--- src/rtl/bus_pkg.sv ---
// Shared bus types for the arbiter / transfer controller pair.
// Grant vector, idle constants and the transfer FSM encoding.
package bus_pkg;

  localparam int N_MASTERS = 3;

  typedef logic [N_MASTERS-1:0] arb_vector;

  localparam arb_vector NO_GRANT   = '0;
  localparam arb_vector NO_REQUEST = '0;

  typedef enum logic [1:0] {
    IDLE = 2'd0,
    XFER = 2'd1,
    ACK  = 2'd2
  } xfer_state_t;

  function automatic int idx_width(input int n);
    return (n > 1) ? $clog2(n) : 1;
  endfunction

endpackage

--- src/rtl/grant_encoder.sv ---
// One-hot grant to master index, with a flag that the
// vector really is one-hot and a flag that any bit is set.
module grant_encoder #(
  parameter int N     = 3,
  parameter int IDX_W = 2
) (
  input  logic [N-1:0]     grant,
  output logic [IDX_W-1:0] idx,
  output logic             onehot_ok,
  output logic             any_set
);

  always_comb begin
    idx = '0;
    for (int i = 0; i < N; i++) begin
      if (grant[i]) idx = IDX_W'(i);
    end
    onehot_ok = $onehot(grant);
    any_set   = |grant;
  end

endmodule

--- src/rtl/bus_xfer_ctrl.sv ---
// Grant-driven burst controller: latches the granted master's
// command, runs the beats on the slave port, acks the arbiter.
module bus_xfer_ctrl #(
  parameter int N_MASTERS = 3,
  parameter int ADDR_W    = 16,
  parameter int DATA_W    = 32,
  parameter int LEN_W     = 4,
  parameter int TIMEOUT   = 15
) (
  input  logic                      clk,
  input  logic                      reset_n,
  input  logic [N_MASTERS-1:0]      bus_grant,
  input  logic [N_MASTERS*ADDR_W-1:0] m_addr,
  input  logic [N_MASTERS*DATA_W-1:0] m_wdata,
  input  logic [N_MASTERS-1:0]      m_we,
  input  logic [N_MASTERS*LEN_W-1:0] m_len,
  output logic [N_MASTERS-1:0]      m_beat,
  output logic [N_MASTERS-1:0]      m_done,
  output logic [DATA_W-1:0]         m_rdata,
  output logic                      bus_ack,
  output logic                      xfer_err,
  output logic                      grant_err,
  output logic                      s_valid,
  output logic [ADDR_W-1:0]         s_addr,
  output logic [DATA_W-1:0]         s_wdata,
  output logic                      s_we,
  input  logic                      s_ready,
  input  logic [DATA_W-1:0]         s_rdata
);
  import bus_pkg::*;

  localparam int IDX_W = idx_width(N_MASTERS);
  localparam logic [ADDR_W-1:0] STRIDE =
    ADDR_W'(DATA_W / 8);
  localparam logic [7:0] WAIT_LAST = 8'(TIMEOUT - 1);

  xfer_state_t state_q, state_d;
  logic [IDX_W-1:0]     idx_q, idx_d;
  logic [ADDR_W-1:0]    addr_q, addr_d;
  logic [LEN_W-1:0]     len_q, len_d;
  logic                 we_q, we_d;
  logic [LEN_W-1:0]     cnt_q, cnt_d;
  logic [7:0]           wait_q, wait_d;
  logic                 bus_ack_q, bus_ack_d;
  logic                 xfer_err_q, xfer_err_d;
  logic                 grant_err_q, grant_err_d;
  logic [N_MASTERS-1:0] m_done_q, m_done_d;

  logic [IDX_W-1:0]  g_idx;
  logic              g_ok;
  logic              g_any;
  logic [ADDR_W-1:0] sel_addr;
  logic [LEN_W-1:0]  sel_len;
  logic              sel_we;
  logic [DATA_W-1:0] cur_wdata;
  logic              in_xfer;
  logic              beat;

  grant_encoder #(
    .N     (N_MASTERS),
    .IDX_W (IDX_W)
  ) u_genc (
    .grant     (bus_grant),
    .idx       (g_idx),
    .onehot_ok (g_ok),
    .any_set   (g_any)
  );

  // Command fields of the master being granted now, and the
  // live write data of the master that owns the transfer.
  always_comb begin
    sel_addr  = '0;
    sel_len   = '0;
    sel_we    = 1'b0;
    cur_wdata = '0;
    for (int i = 0; i < N_MASTERS; i++) begin
      if (g_idx == IDX_W'(i)) begin
        sel_addr = m_addr[i*ADDR_W +: ADDR_W];
        sel_len  = m_len[i*LEN_W +: LEN_W];
        sel_we   = m_we[i];
      end
      if (idx_q == IDX_W'(i)) begin
        cur_wdata = m_wdata[i*DATA_W +: DATA_W];
      end
    end
  end

  assign in_xfer = (state_q == XFER);
  assign beat    = in_xfer & s_ready;

  always_comb begin
    state_d     = state_q;
    idx_d       = idx_q;
    addr_d      = addr_q;
    len_d       = len_q;
    we_d        = we_q;
    cnt_d       = cnt_q;
    wait_d      = wait_q;
    bus_ack_d   = 1'b0;
    xfer_err_d  = 1'b0;
    grant_err_d = 1'b0;
    m_done_d    = '0;
    unique case (state_q)
      IDLE: begin
        if (g_ok) begin
          idx_d   = g_idx;
          addr_d  = sel_addr;
          len_d   = sel_len;
          we_d    = sel_we;
          cnt_d   = '0;
          wait_d  = '0;
          state_d = XFER;
        end else if (g_any) begin
          grant_err_d = 1'b1;
        end
      end
      XFER: begin
        if (s_ready) begin
          addr_d = addr_q + STRIDE;
          cnt_d  = cnt_q + 1'b1;
          wait_d = '0;
          if (cnt_q == len_q) begin
            state_d   = ACK;
            bus_ack_d = 1'b1;
            m_done_d  = N_MASTERS'(1) << idx_q;
          end
        end else begin
          wait_d = wait_q + 1'b1;
          if (wait_q == WAIT_LAST) begin
            state_d    = ACK;
            bus_ack_d  = 1'b1;
            xfer_err_d = 1'b1;
            m_done_d   = N_MASTERS'(1) << idx_q;
          end
        end
      end
      ACK: state_d = IDLE;
      default: state_d = IDLE;
    endcase
  end

  always_ff @(posedge clk or negedge reset_n) begin
    if (!reset_n) begin
      state_q     <= IDLE;
      idx_q       <= '0;
      addr_q      <= '0;
      len_q       <= '0;
      we_q        <= 1'b0;
      cnt_q       <= '0;
      wait_q      <= '0;
      bus_ack_q   <= 1'b0;
      xfer_err_q  <= 1'b0;
      grant_err_q <= 1'b0;
      m_done_q    <= '0;
    end else begin
      state_q     <= state_d;
      idx_q       <= idx_d;
      addr_q      <= addr_d;
      len_q       <= len_d;
      we_q        <= we_d;
      cnt_q       <= cnt_d;
      wait_q      <= wait_d;
      bus_ack_q   <= bus_ack_d;
      xfer_err_q  <= xfer_err_d;
      grant_err_q <= grant_err_d;
      m_done_q    <= m_done_d;
    end
  end

  assign s_valid   = in_xfer;
  assign s_addr    = in_xfer ? addr_q : '0;
  assign s_we      = in_xfer & we_q;
  assign s_wdata   = in_xfer ? cur_wdata : '0;
  assign m_beat    = beat ? (N_MASTERS'(1) << idx_q) : '0;
  assign m_rdata   = beat ? s_rdata : '0;
  assign bus_ack   = bus_ack_q;
  assign m_done    = m_done_q;
  assign xfer_err  = xfer_err_q;
  assign grant_err = grant_err_q;

endmodule

--- config.mk ---
export PLATFORM = ihp-sg13g2
export DESIGN_NAME = bus_xfer_ctrl
export DESIGN_NICKNAME = d
export VERILOG_FILES = /design/src/rtl/bus_pkg.sv /design/src/rtl/grant_encoder.sv /design/src/rtl/bus_xfer_ctrl.sv
export SDC_FILE = /design/constraint.sdc
export NUM_CORES = 1
export LEC_CHECK = 0
export ABC_AREA = 1
export BUFFER_PORTS_ARGS = -buffer_cell sg13g2_buf_2
export CAP_MARGIN = 25
export CORE_MARGIN = 24
export CORE_UTILIZATION = 43
export DETAILED_ROUTE_END_ITERATION = 8
export PLACE_DENSITY = 0.8
export SYNTH_ARGS = -nofsm -noshare
export SYNTH_HDL_FRONTEND = slang
export SYNTH_SLANG_ARGS = --single-unit
--- constraint.sdc ---
create_clock -name clk -period 1.4 [get_ports clk]
set_clock_uncertainty 0.1 [all_clocks]
set_input_delay 0.21 -clock clk [delete_from_list [all_inputs] [get_ports clk]]
set_output_delay 0.21 -clock clk [all_outputs]
set_load 0.01 [all_outputs]
Word level (Yosys, flattened, before mapping)
Cells that the tools add are included.

Bitwise operators: 2. Multiplexer cells: 45. Add/sub/neg operators: 5. Eq/ne operators: 12. Reduce and logical (&&, ||, !) cells: 9. Shifts and indexed selects: 1.

Operators with widths (number): $mux 32 (5); $mux 16 (6); $pmux 16 s2 (1); $mux 4 (5); $add 16x3->16 const B (1); $mux 8 (2); $pmux 8 s2 (1); $mux 3 (5); $mux 1 (13); $mux 2 (5); $add 8x1->8 const B (1); $eq 2x1->1 const B (4); $eq 8x4->1 const B (1); $pmux 4 s2 (1); $logic_not 2->1 (3); $ne 3x2->1 const B (2); $reduce_and 3->1 (2); $add 4x1->4 const B (1); $eq 2x2->1 const B (2); $eq 4x4->1 (1); $ne 2x2->1 const B (2); $pmux 2 s2 (1); $reduce_and 2->1 (2); $reduce_or 3->1 (1); 5 further kinds (6).

Flip-flop bits (word level): 43. Logic and storage cells: 85. Input bits: 197.

Depth between registers and ports, before layout
Gate-level depths: netlist of the first run.

Word-level depth: 8. Gate-level depth with buffers: 11.

By module
From an unflattened synthesis of the first run, not the netlist that was laid out.

Cell total of the unflattened synthesis: 487. Area total of the unflattened synthesis: 5980.1 µm².

Modules (own cells, without submodules): bus_xfer_ctrl (area an instance 5902.1 µm², seq. area each 2106.5 µm², cells each 477, times used 1); grant_encoder (area an instance 78.0 µm², seq. area each 0.0 µm², cells each 10, times used 1).

Worst setup path after synthesis of the first run
Ideal clock, no wire load.

Path type: input port to flip-flop. From: input port bus_grant[2]. To: register addr_q[3]. Path slack: 216 ps. Data arrival time: 965 ps. Required time: 1181 ps. Cell stages on the path: 10. Path through: buf_8 inv_1 o21ai_1 nand2_2 nand3_1 buf_8 nand2_2 buf_8 buf_8 a21o_1.

Longest elaborated chain between the ends: 7.

Ends and longest elaborated chain: start: declaration (line bus_xfer_ctrl.sv:12) `input logic [N_MASTERS-1:0] bus_grant,`; $mux 2 (line grant_encoder.sv:16) `if (grant[i]) idx = IDX_W'(i);`; $logic_not 2->1 (line bus_xfer_ctrl.sv:77) `if (g_idx == IDX_W'(i)) begin`; $mux 16 (3 in series) (line bus_xfer_ctrl.sv:77); $mux 16 (line bus_xfer_ctrl.sv:105) `if (g_ok) begin`; $pmux 16 s2 (line bus_xfer_ctrl.sv:103) `unique case (state_q)`; end signal: assignment (line bus_xfer_ctrl.sv:158) `addr_q <= addr_d;`; end: declaration (line bus_xfer_ctrl.sv:39) `logic [ADDR_W-1:0] addr_q, addr_d;`.

Parallel ways exist; a longest one is shown, timed or not. The select of a mux whose other input is x is not followed. A chain may end at the register's enable or synchronous reset.

Worst setup path in the final report of the first run
From: register idx_q[1]. To: output port s_wdata[4].

Longest elaborated chain between the ends: 5.

Ends and longest elaborated chain: start: declaration (line bus_xfer_ctrl.sv:38) `logic [IDX_W-1:0] idx_q, idx_d;`; start signal: assignment (line bus_xfer_ctrl.sv:157) `idx_q <= idx_d;`; $logic_not 2->1 (line bus_xfer_ctrl.sv:82) `if (idx_q == IDX_W'(i)) begin`; $mux 32 (2 in series) (line bus_xfer_ctrl.sv:82); $mux 32 * (line bus_xfer_ctrl.sv:82); $mux 32 * (line bus_xfer_ctrl.sv:173) `assign s_wdata = in_xfer ? cur_wdata : '0;`; end: declaration (line bus_xfer_ctrl.sv:25) `output logic [DATA_W-1:0] s_wdata,`.

Every way passes the cells marked *; elsewhere a longest branch is shown, timed or not.

==> summary.md, run 1 <==
| Metric | Value |
|---|---|
| Area of the core | between 10,000 and 15,000 µm² |
| First-pass GRT wire length | between 30,000 and 40,000 µm |
| Main flop type after synthesis | dfrbpq_1 |
| Die Wd | approximately 170 µm |
| CP max FO | 7 |
| Area Overhead vs Synth | 61.9% |
| R2r startpoint | addr_q[4] |
| Slew margin rel. | 0.907 |
| Util after Layout | 0.729 |
| Post-synthesis net count | between 600 and 700 |
| Distinct cell type count after synthesis | 26 |
| N_taps | 0 |
| Initial antenna violation count | 0 |
| WL final | roughly 24,000 µm |
| Cells after synthesis | between 400 and 500 |
| Worst-Skew Late Latency | ~0.22 ns |
| Clock transition at path regs | 0.05 ns |
| Sequential share of the synthesized area | 0.350 |
| Critical Path RT | ~1.1 ns |
| TritonRoute pass-1 iters | 4 |
| Flop2flop setup slack | ~0.10 ns |
| Crit path launch type | register |
| Drt wl/cell | roughly 29 µm |
| Share of cells above drive strength 1 | 0.470 |
| Top cell type's share of synthesized area | 0.350 |
| GP Congestion | 0.651 |
| Hpwl dp | roughly 21,000 µm |
| Power Dens Cells | around 700 nW/µm² |
| Hold WC Path Type | input port to asynchronous set/reset pin |
| Port buffer count | between 200 and 300 |
| Peak supply drop | 0.0146 V |
| Setup CP Type | register to output pin |
| Num Clock Sinks | 43 |
| Remaining Overflow, GRT | 0 |
| Synth cell count leaders | nand2_1 (91), a21oi_1 (54), a22oi_1 (51), dfrbpq_1 (43), inv_1 (43) |
| Leakage power total | 307 nW |
| Synth warn | 1 |
| Critical Path Sink Type | output pin |
| Final ANT Viol Nets | 0 |
| Avg Cell Area, Syn | around 12 µm² |
| Final std cells w/o fill | approximately 840 |
| Initial core utilization | 0.450 |
| CP arrival | around 1.1 ns |
| Full die area | 27,700 µm² |
| Period utilisation layout | 0.974 |
| Post-route DRC | 0 |
| Dominant cells by area after synthesis | dfrbpq_1 (35%), nand2_1 (11%), a22oi_1 (9.2%) |
| I/O Pins | 288 |
| Reg-to-reg endpoint | addr_q[15] |
| Num rows | 30 |
| Reg2reg path depth | 8 |
| Slew Viols, Final | 0 |
| Number of max-cap violations | 0 |
| Total GRT Usage | 0.110 |
| Slew @ Worst Pin | ~0.23 ns |
| Syn Std Cell Area | around 6000 µm² |
| Final Hold Viols | 0 |
| TritonCTS Buffers | 9 |
| Final setup viols | 0 |
| CTS Root Cell | buf_4 |
| # placed instances | about 810 |
| Max Clk Rate | between 700 and 800 MHz |
| H-tree Lvls | 3 |
| Max-fanout violation count | 0 |
| Vias per std cell | 5.71 |
| Number of global-route vias before repair | about 4,700 |
| Number of synthesized register bits | 43 |
| Leading area contributor after synthesis | dfrbpq_1 |
| CTS tree | done |
| Most frequent cell after synthesis | nand2_1 |
| Initial DRC Count | around 330 |
| Die Ht | approximately 170 µm |
| # diodes | 0 |
| Final nets | 1,036 |
| Largest net degree at the start of global routing | 9 |
| RSZ-0062 raised after global routing | yes |
| Status | finished, final reports clean |
| Period minus WS final | approximately 1.4 ns |
| Vias post-DR | 4,809 |
| CTS max path bufs | 2 |
-- cell families (layout without fill, tap and decap cells) --
family / Yosys count / after routing / synth area share
buffers and inverters: 78 / 428 / 0.0964
AO/OA/AOI/OAI: 147 / 147 / 0.245
flip-flops: 43 / 43 / 0.350
XOR/XNOR: 6 / 6 / 0.0145
AND/OR/NAND/NOR: 218 / 218 / 0.294
-- placed cells by master (no fill, tap or decap), types with 22 or more instances in the layout --
cell      count
buf_2       298
nand2_1      88
a22oi_1      51
inv_1        45
a21oi_1      44
buf_1        43
dfrbpq_1     39
nor2_1       33
o21ai_1      29
nor2b_2      23
nand3_1      22
-- final cells by class --
class                      instances  area [µm²]
timing repair buffer             367        3700
fill                             668        3630
multi-input combinational        371        3510
sequential                        43        2110
inverter                          47         279
clock buffer                       9         131
clock inverter                     5        27.2
-- how the worst max path moves through the flow --
| stage | from | endpoint | slack, ns | cells past startpoint |
|---|---|---|---|---|
| after global placement | bus_grant[2] | addr_q[14] | 0.07 | 9 |
| after CTS | state_q[0] | m_rdata[21] | -0.02 | 7 |
| after detailed placement | bus_grant[2] | addr_q[14] | 0.04 | 9 |
| after floorplan | bus_grant[2] | addr_q[3] | 0.22 | 10 |
| after global routing | idx_q[1] | s_wdata[4] | -0.05 | 7 |
| final | idx_q[1] | s_wdata[4] | 0.04 | 7 |
-- report_power, final --
part,switching [W],internal [W]
Combinational,0.00203,0.00183
Sequential,0.000202,0.00228
Clock,0.000271,0.000247
-- sequential cells by signal, summed over array words and instances (netlist names) --
name and cells:
xfer_err 1, state_q 2, bus_ack 1, len_q 4
grant_err 1, m_done 3, cnt_q 4, we_q 1
addr_q 16, idx_q 2, wait_q 8
-- timing repair --
action / CTS / global route
resized for setup: 19 / 82
setup endpoints to repair: 66 / 78
hold buffers: 0 / 0
setup buffers: 10 / 11
pin swaps: 3 / 16
gates cloned: 0 / 0
-- stage by stage --
step	cell area (µm²)	setup WS (ns)	TNS, ns	hold slack [ns]	total power [W]
5_1_grt	9760	-0.0490	-0.793	0.123	0.00729
3_3_place_gp	8840	0.0697	0	0.176	0.00552
2_1_floorplan	6030	0.216	0	0.162	0.00423
6_report	9760	0.0361	0	0.130	0.00686
4_1_cts	9150	-0.0182	-0.0521	0.118	0.00628
3_5_place_dp	8840	0.0377	0	0.181	0.00562
-- routing by layer --
layer / GRT usage / wire (µm) / vias to the layer above
Metal3: 0.152 / 9400 / 160
Metal1: - / - / 2389
Metal4: 0.00527 / 1040 / 0
Metal2: 0.302 / 14000 / 2260
Metal5: 0 / 0 / -
-- critical path, cell delays in order, from the launching register on --
cell and delay, ns:
dfrbpq_2 0.22, inv_1 0.05, nor2_2 0.10, buf_8 0.11, buf_16 0.07, nand2_1 0.07
a21oi_2 0.11, buf_2 0.11
No activity file was read; power rests on OpenSTA's default activity.
==> run 2, diff against run 1 <==
--- a/config.mk
+++ b/config.mk
@@ -9,9 +9,9 @@
 export BUFFER_PORTS_ARGS = -buffer_cell sg13g2_buf_2
 export CAP_MARGIN = 25
 export CORE_MARGIN = 24
-export CORE_UTILIZATION = 43
+export CORE_UTILIZATION = 47
 export DETAILED_ROUTE_END_ITERATION = 8
-export PLACE_DENSITY = 0.8
+export PLACE_DENSITY_LB_ADDON = 0.08
 export SYNTH_ARGS = -nofsm -noshare
 export SYNTH_HDL_FRONTEND = slang
 export SYNTH_SLANG_ARGS = --single-unit
==> constraint.sdc (replaced) <==
create_clock -name clk -period 1.7 [get_ports clk]
set_clock_uncertainty 0.1 [all_clocks]
set_input_delay 0.255 -clock clk [delete_from_list [all_inputs] [get_ports clk]]
set_output_delay 0.255 -clock clk [all_outputs]
set_load 0.01 [all_outputs]
==> summary.md, run 2 (synthesized netlist as in run 1, its figures left out) <==
| Metric | Value |
|---|---|
| Most flop-heavy register | addr_q |
| CP arrival | about 1.2 ns |
| Vias per std cell | 5.79 |
| Reg2reg path depth | 10 |
| Power Dens Cells | roughly 570 nW/µm² |
| CP max stage delay | around 0.19 ns |
| Final setup viols | 0 |
| # diodes | 0 |
| Most frequent cells in the layout | buf_2 (294), nand2_1 (90), a21oi_1 (54), buf_1 (52), a22oi_1 (51) |
| Initial antenna violation count | 0 |
| Setup CP Type | register to output pin |
| # placed instances | around 810 |
| RSZ-0062 raised after global routing | no |
| Drt wl/cell | between 20 and 30 µm |
| CTS Root Cell | buf_4 |
| Final WS setup | roughly 0.14 ns |
| Pre-CTS setup slack | around 0.23 ns |
| WL final | ~24,000 µm |
| Total GRT Usage | 0.121 |
| Peak supply drop | roughly 0.011 V |
| Num Clock Sinks | between 40 and 50 |
| Hold WC Path Type | input port to asynchronous set/reset pin |
| CP max FO | 8 |
| Initial core utilization | 0.487 |
| Max Clk Rate | between 600 and 700 MHz |
| Max stage delay cell, worst path | dfrbpq_1 |
| Status | finished, final reports clean |
| Total negative slack | 0 ns |
| Post-CTS Setup Repair Bufs | 0 |
| Hpwl dp | ~21,000 µm |
| Final nets | 1,015 |
| Number of global-route vias before repair | between 4,000 and 5,000 |
| H-tree Lvls | 3 |
| Leakage power total | ~270 nW |
| Clock transition at path regs | around 0.050 ns |
| Worst path bufs/invs | 4 |
| Period utilisation layout | 0.916 |
| Hold Buf Count CTS | 0 |
| Max-fanout violation count | 0 |
| Largest net degree at the start of global routing | 9 |
| Slew Viols, Final | 0 |
| Slew @ Worst Pin | ~0.25 ns |
| Final instance area | around 8900 µm² |
| Final Hold Viols | 0 |
| TritonCTS Buffers | 9 |
| N_taps | 0 |
| Biggest regs | addr_q: 16 flops, wait_q: 8 flops |
| Die Ht | roughly 160 µm |
| DP Area | ~9000 µm² |
| Post-route DRC | 0 |
| Initial DRC Count | roughly 360 |
| Area of the core | ~12,000 µm² |
| Port buffer count | between 200 and 300 |
| Critical Path RT | 1.34 ns |
| Remaining Overflow, GRT | 0 |
| Worst-Skew Late Latency | about 0.23 ns |
| GP Congestion | 0.687 |
| Num rows | 29 |
| First-pass GRT wire length | between 30,000 and 40,000 µm |
| Full die area | ~26,000 µm² |
| Critical Path Sink Type | output pin |
| Crit path launch type | register |
| WP depth | 7 |
| Number of max-cap violations | 0 |
| Area Overhead vs Synth | 48.2% |
| Final ANT Viol Nets | 0 |
| Share of cells above drive strength 1 | 0.391 |
| CP dominant cell by count | buf_2 |
| Cell family with most CP delay | buffers and inverters |
| CP cell instances | inv_1 -> nor2_2 -> nand2_2 -> buf_2 -> buf_1 -> nor2b_1 -> buf_2 |
| Period minus WS final | around 1.6 ns |
| I/O Pins | around 290 |
| Vias post-DR | about 4,800 |
| TritonRoute pass-1 iters | 4 |
| Die Wd | between 150 and 200 µm |
| Commonest non-fill, non-tap cell in the layout | buf_2 |
| Slew margin rel. | 0.901 |
| Final std cells w/o fill | 821 |
| CTS tree | done |
| CTS max path bufs | 2 |
| Largest register FFs | 16 |
## run 2: what timing repair did
action,in CTS,in global routing
endpoints found under the hold margin,0,0
resized for setup,0,6
setup endpoints to repair,0,40
## run 2: final timing paths
kind	endpoint	slack (ns)	start
worst min-delay path	addr_q[6]	0.16	reset_n
min in group clk	idx_q[1]	0.17	bus_grant[2]
worst min register to register	wait_q[6]	0.19	wait_q[6]
max in group asynchronous	len_q[1]	0.81	reset_n
worst max-delay path	m_rdata[19]	0.14	state_q[0]
worst max register to register	addr_q[15]	0.32	state_q[0]
## run 2: power by group
part | internal [W] | total [W] | switching [W]
Combinational | 0.00103 | 0.00257 | 0.00155
Sequential | 0.00187 | 0.00203 | 0.000163
Clock | 0.000204 | 0.000440 | 0.000236
## run 2: routing by layer
layer | vias up | track usage | wire (µm)
Metal3 | 193 | 0.182 | 10400
Metal1 | 2346 | - | -
Metal4 | 2 | 0.00452 | 1260
Metal5 | - | 0 | 15
Metal2 | 2216 | 0.314 | 12600
## run 2: layout make-up
class | count | area, µm²
Clock inverter | 5 | 27.2
Inverter | 47 | 270
Sequential cell | 43 | 2110
Fill cell | 662 | 3440
Multi-Input combinational cell | 371 | 3350
Clock buffer | 9 | 131
Timing Repair Buffer | 346 | 3040
## run 2: metrics by stage
step / total power, W / hold slack [ns] / util
after floorplan: 0.00349 / 0.162 / -
after global placement: 0.00447 / 0.173 / 0.708
after detailed placement: 0.00456 / 0.176 / 0.708
after CTS: 0.00500 / 0.149 / 0.721
after global routing: 0.00536 / 0.146 / 0.722
final: 0.00505 / 0.157 / 0.722
==> run 3, diff against run 2 <==
--- a/config.mk
+++ b/config.mk
@@ -11,7 +11,7 @@
 export CORE_MARGIN = 24
 export CORE_UTILIZATION = 47
 export DETAILED_ROUTE_END_ITERATION = 8
-export PLACE_DENSITY_LB_ADDON = 0.08
+export PLACE_DENSITY = 0.92
 export SYNTH_ARGS = -nofsm -noshare
 export SYNTH_HDL_FRONTEND = slang
 export SYNTH_SLANG_ARGS = --single-unit
==> constraint.sdc (replaced) <==
create_clock -name clk -period 1.7 [get_ports clk]
set_clock_uncertainty 0.1 [all_clocks]
set_input_delay 0 -clock clk [delete_from_list [all_inputs] [get_ports clk]]
set_output_delay 0 -clock clk [all_outputs]
set_load 0.01 [all_outputs]
==> summary.md, run 3 (synthesized netlist as in run 1, its figures left out) <==
| Metric | Value |
|---|---|
| Commonest non-fill, non-tap cell in the layout | buf_2 |
| # diodes | 0 |
| Hold WC Path Type | input port to register |
| Status | finished, final reports clean |
| Clock transition at path regs | about 0.050 ns |
| TritonCTS Buffers | 9 |
| # placed instances | ~800 |
| Biggest regs | addr_q: 16 flops, wait_q: 8 flops |
| Final Hold Viols | 0 |
| Share of cells above drive strength 1 | 0.373 |
| Routed wl Metal4 | approximately 2500 µm |
| Die Ht | 161 µm |
| CP cell instances | buf_2 -> dlygate4sd3_1 -> inv_1 -> o21ai_1 -> nand2_2 -> nand3_1 -> buf_1 -> buf_2 -> a21oi_1 -> dlygate4sd3_1 -> a21o_1 |
| Worst-Skew Late Latency | around 0.24 ns |
| Initial core utilization | 0.487 |
| Most flop-heavy register | addr_q |
| Final std cells w/o fill | ~850 |
| Period utilisation layout | 0.957 |
| TritonRoute pass-1 iters | 5 |
| Crit path launch type | input port |
| Period minus WS final | between 1.5 and 2 ns |
| CP arrival | between 1.5 and 2 ns |
| Drt wl/cell | between 30 and 40 µm |
| Initial DRC Count | 520 |
| Worst path bufs/invs | 6 |
| Most frequent cells in the layout | buf_2 (292), nand2_1 (91), a21oi_1 (54), buf_1 (52), a22oi_1 (51) |
| Die Wd | between 150 and 200 µm |
| Max Clk Rate | ~610 MHz |
| Port buffer count | 287 |
| Cell family with most CP delay | buffers and inverters |
| GP Congestion | ~0.62 |
| Max-fanout violation count | 0 |
| Metal3 routed WL | around 9600 µm |
| Number of max-cap violations | 0 |
| Initial antenna violation count | 0 |
| CTS Root Cell | buf_4 |
| H-tree Lvls | 3 |
| Critical Path RT | between 1.5 and 2 ns |
| Number of global-route vias before repair | 4,860 |
| Fillers | 550 |
| CTS tree | done |
| Vias per std cell | approximately 6.2 |
| Num Clock Sinks | 43 |
| Total GRT Usage | 0.137 |
| CTS max path bufs | 2 |
| Peak supply drop | about 0.012 V |
| Slew @ Worst Pin | slightly below 0.4 ns |
| Setup CP Type | input port to register |
| Final nets | roughly 1,000 |
| Final setup viols | 0 |
| DRT Metal2 WL | approximately 15,000 µm |
| Power Dens Cells | ~550 nW/µm² |
| Total negative slack | 0 ns |
| Remaining Overflow, GRT | 0 |
| Largest register FFs | 16 |
| Max stage delay cell, worst path | dlygate4sd3_1 |
| WL final | between 20,000 and 30,000 µm |
| CP max FO | 7 |
| Hpwl dp | ~23,000 µm |
| Total power | slightly above 0.005 W |
| First-pass GRT wire length | 38,400 µm |
| Area Overhead vs Synth | 55.6% |
| CP max stage delay | 0.39 ns |
| Post-route DRC | 0 |
| Largest net degree at the start of global routing | 9 |
| Leakage power total | roughly 270 nW |
| RSZ-0062 raised after global routing | no |
| I/O Pins | 288 |
| Final ANT Viol Nets | 0 |
| Slew Viols, Final | 0 |
| Num rows | 29 |
| Full die area | ~26,000 µm² |
| Vias post-DR | roughly 5,300 |
| Slew margin rel. | 0.846 |
| N_taps | 0 |
| Critical Path Sink Type | register |
| Area of the core | around 12,000 µm² |
## run 3: layout make-up
| type | instances | area (µm²) | share of cell area |
|---|---|---|---|
| clock inverter | 5 | 27.2 | 0.00290 |
| clock buffer | 9 | 131 | 0.0139 |
| sequential | 43 | 2110 | 0.225 |
| timing repair buffer | 373 | 3500 | 0.373 |
| multi-input combinational | 371 | 3340 | 0.356 |
| inverter | 47 | 270 | 0.0288 |
## run 3: repair_timing
action | in CTS | in global routing
setup endpoints to repair | 0 | 23
setup buffers | 0 | 2
hold buffers | 28 | 1
resized for setup | 0 | 1
endpoints found under the hold margin | 28 | 1
## run 3: tightest hold or removal path: cells and delay by family
family,cells,cell delay (ns)
buf+inv,1,0.05
simple gates,1,0.05
compound gates,3,0.19
## run 3: worst paths after layout
| path | from | endpoint | slack [ns] | cells past startpoint |
|---|---|---|---|---|
| min in group asynchronous | reset_n | addr_q[4] | 0.28 | 2 |
| worst max-delay path | bus_grant[2] | len_q[2] | 0.07 | 11 |
| worst min register to register | wait_q[6] | wait_q[6] | 0.19 | 2 |
| max in group asynchronous | reset_n | addr_q[13] | 0.69 | 4 |
| worst min-delay path | m_addr[24] | addr_q[8] | 0.01 | 5 |
| worst max register to register | state_q[0] | addr_q[2] | 0.11 | 9 |
## run 3: metrics by stage
step / area [µm²] / hold slack, ns / setup slack [ns] / utilization
CTS: 9340 / 0.00101 / 0.0780 / 0.755
finish: 9370 / 0.0122 / 0.0737 / 0.758
detailed placement: 8730 / 0.101 / 0.342 / 0.706
global placement: 8730 / 0.0999 / 0.406 / 0.706
floorplan: 6030 / -0.0275 / 0.649 / -
global route: 9370 / 0.00447 / 0.00711 / 0.758
## run 3: power by group
part / internal, W / total, W / switching [W]
sequential: 0.00187 / 0.00204 / 0.000167
combinational: 0.00108 / 0.00266 / 0.00158
clock: 0.000203 / 0.000442 / 0.000239
## run 3: routing by layer
layer | vias to the layer above | part of all wire | GRT usage
Metal1 | 2410 | - | -
Metal2 | 2444 | 0.55 | 0.392
Metal3 | 392 | 0.35 | 0.170
Metal4 | 4 | 0.092 | 0.0115
Metal5 | - | 0.0039 | 0.00191
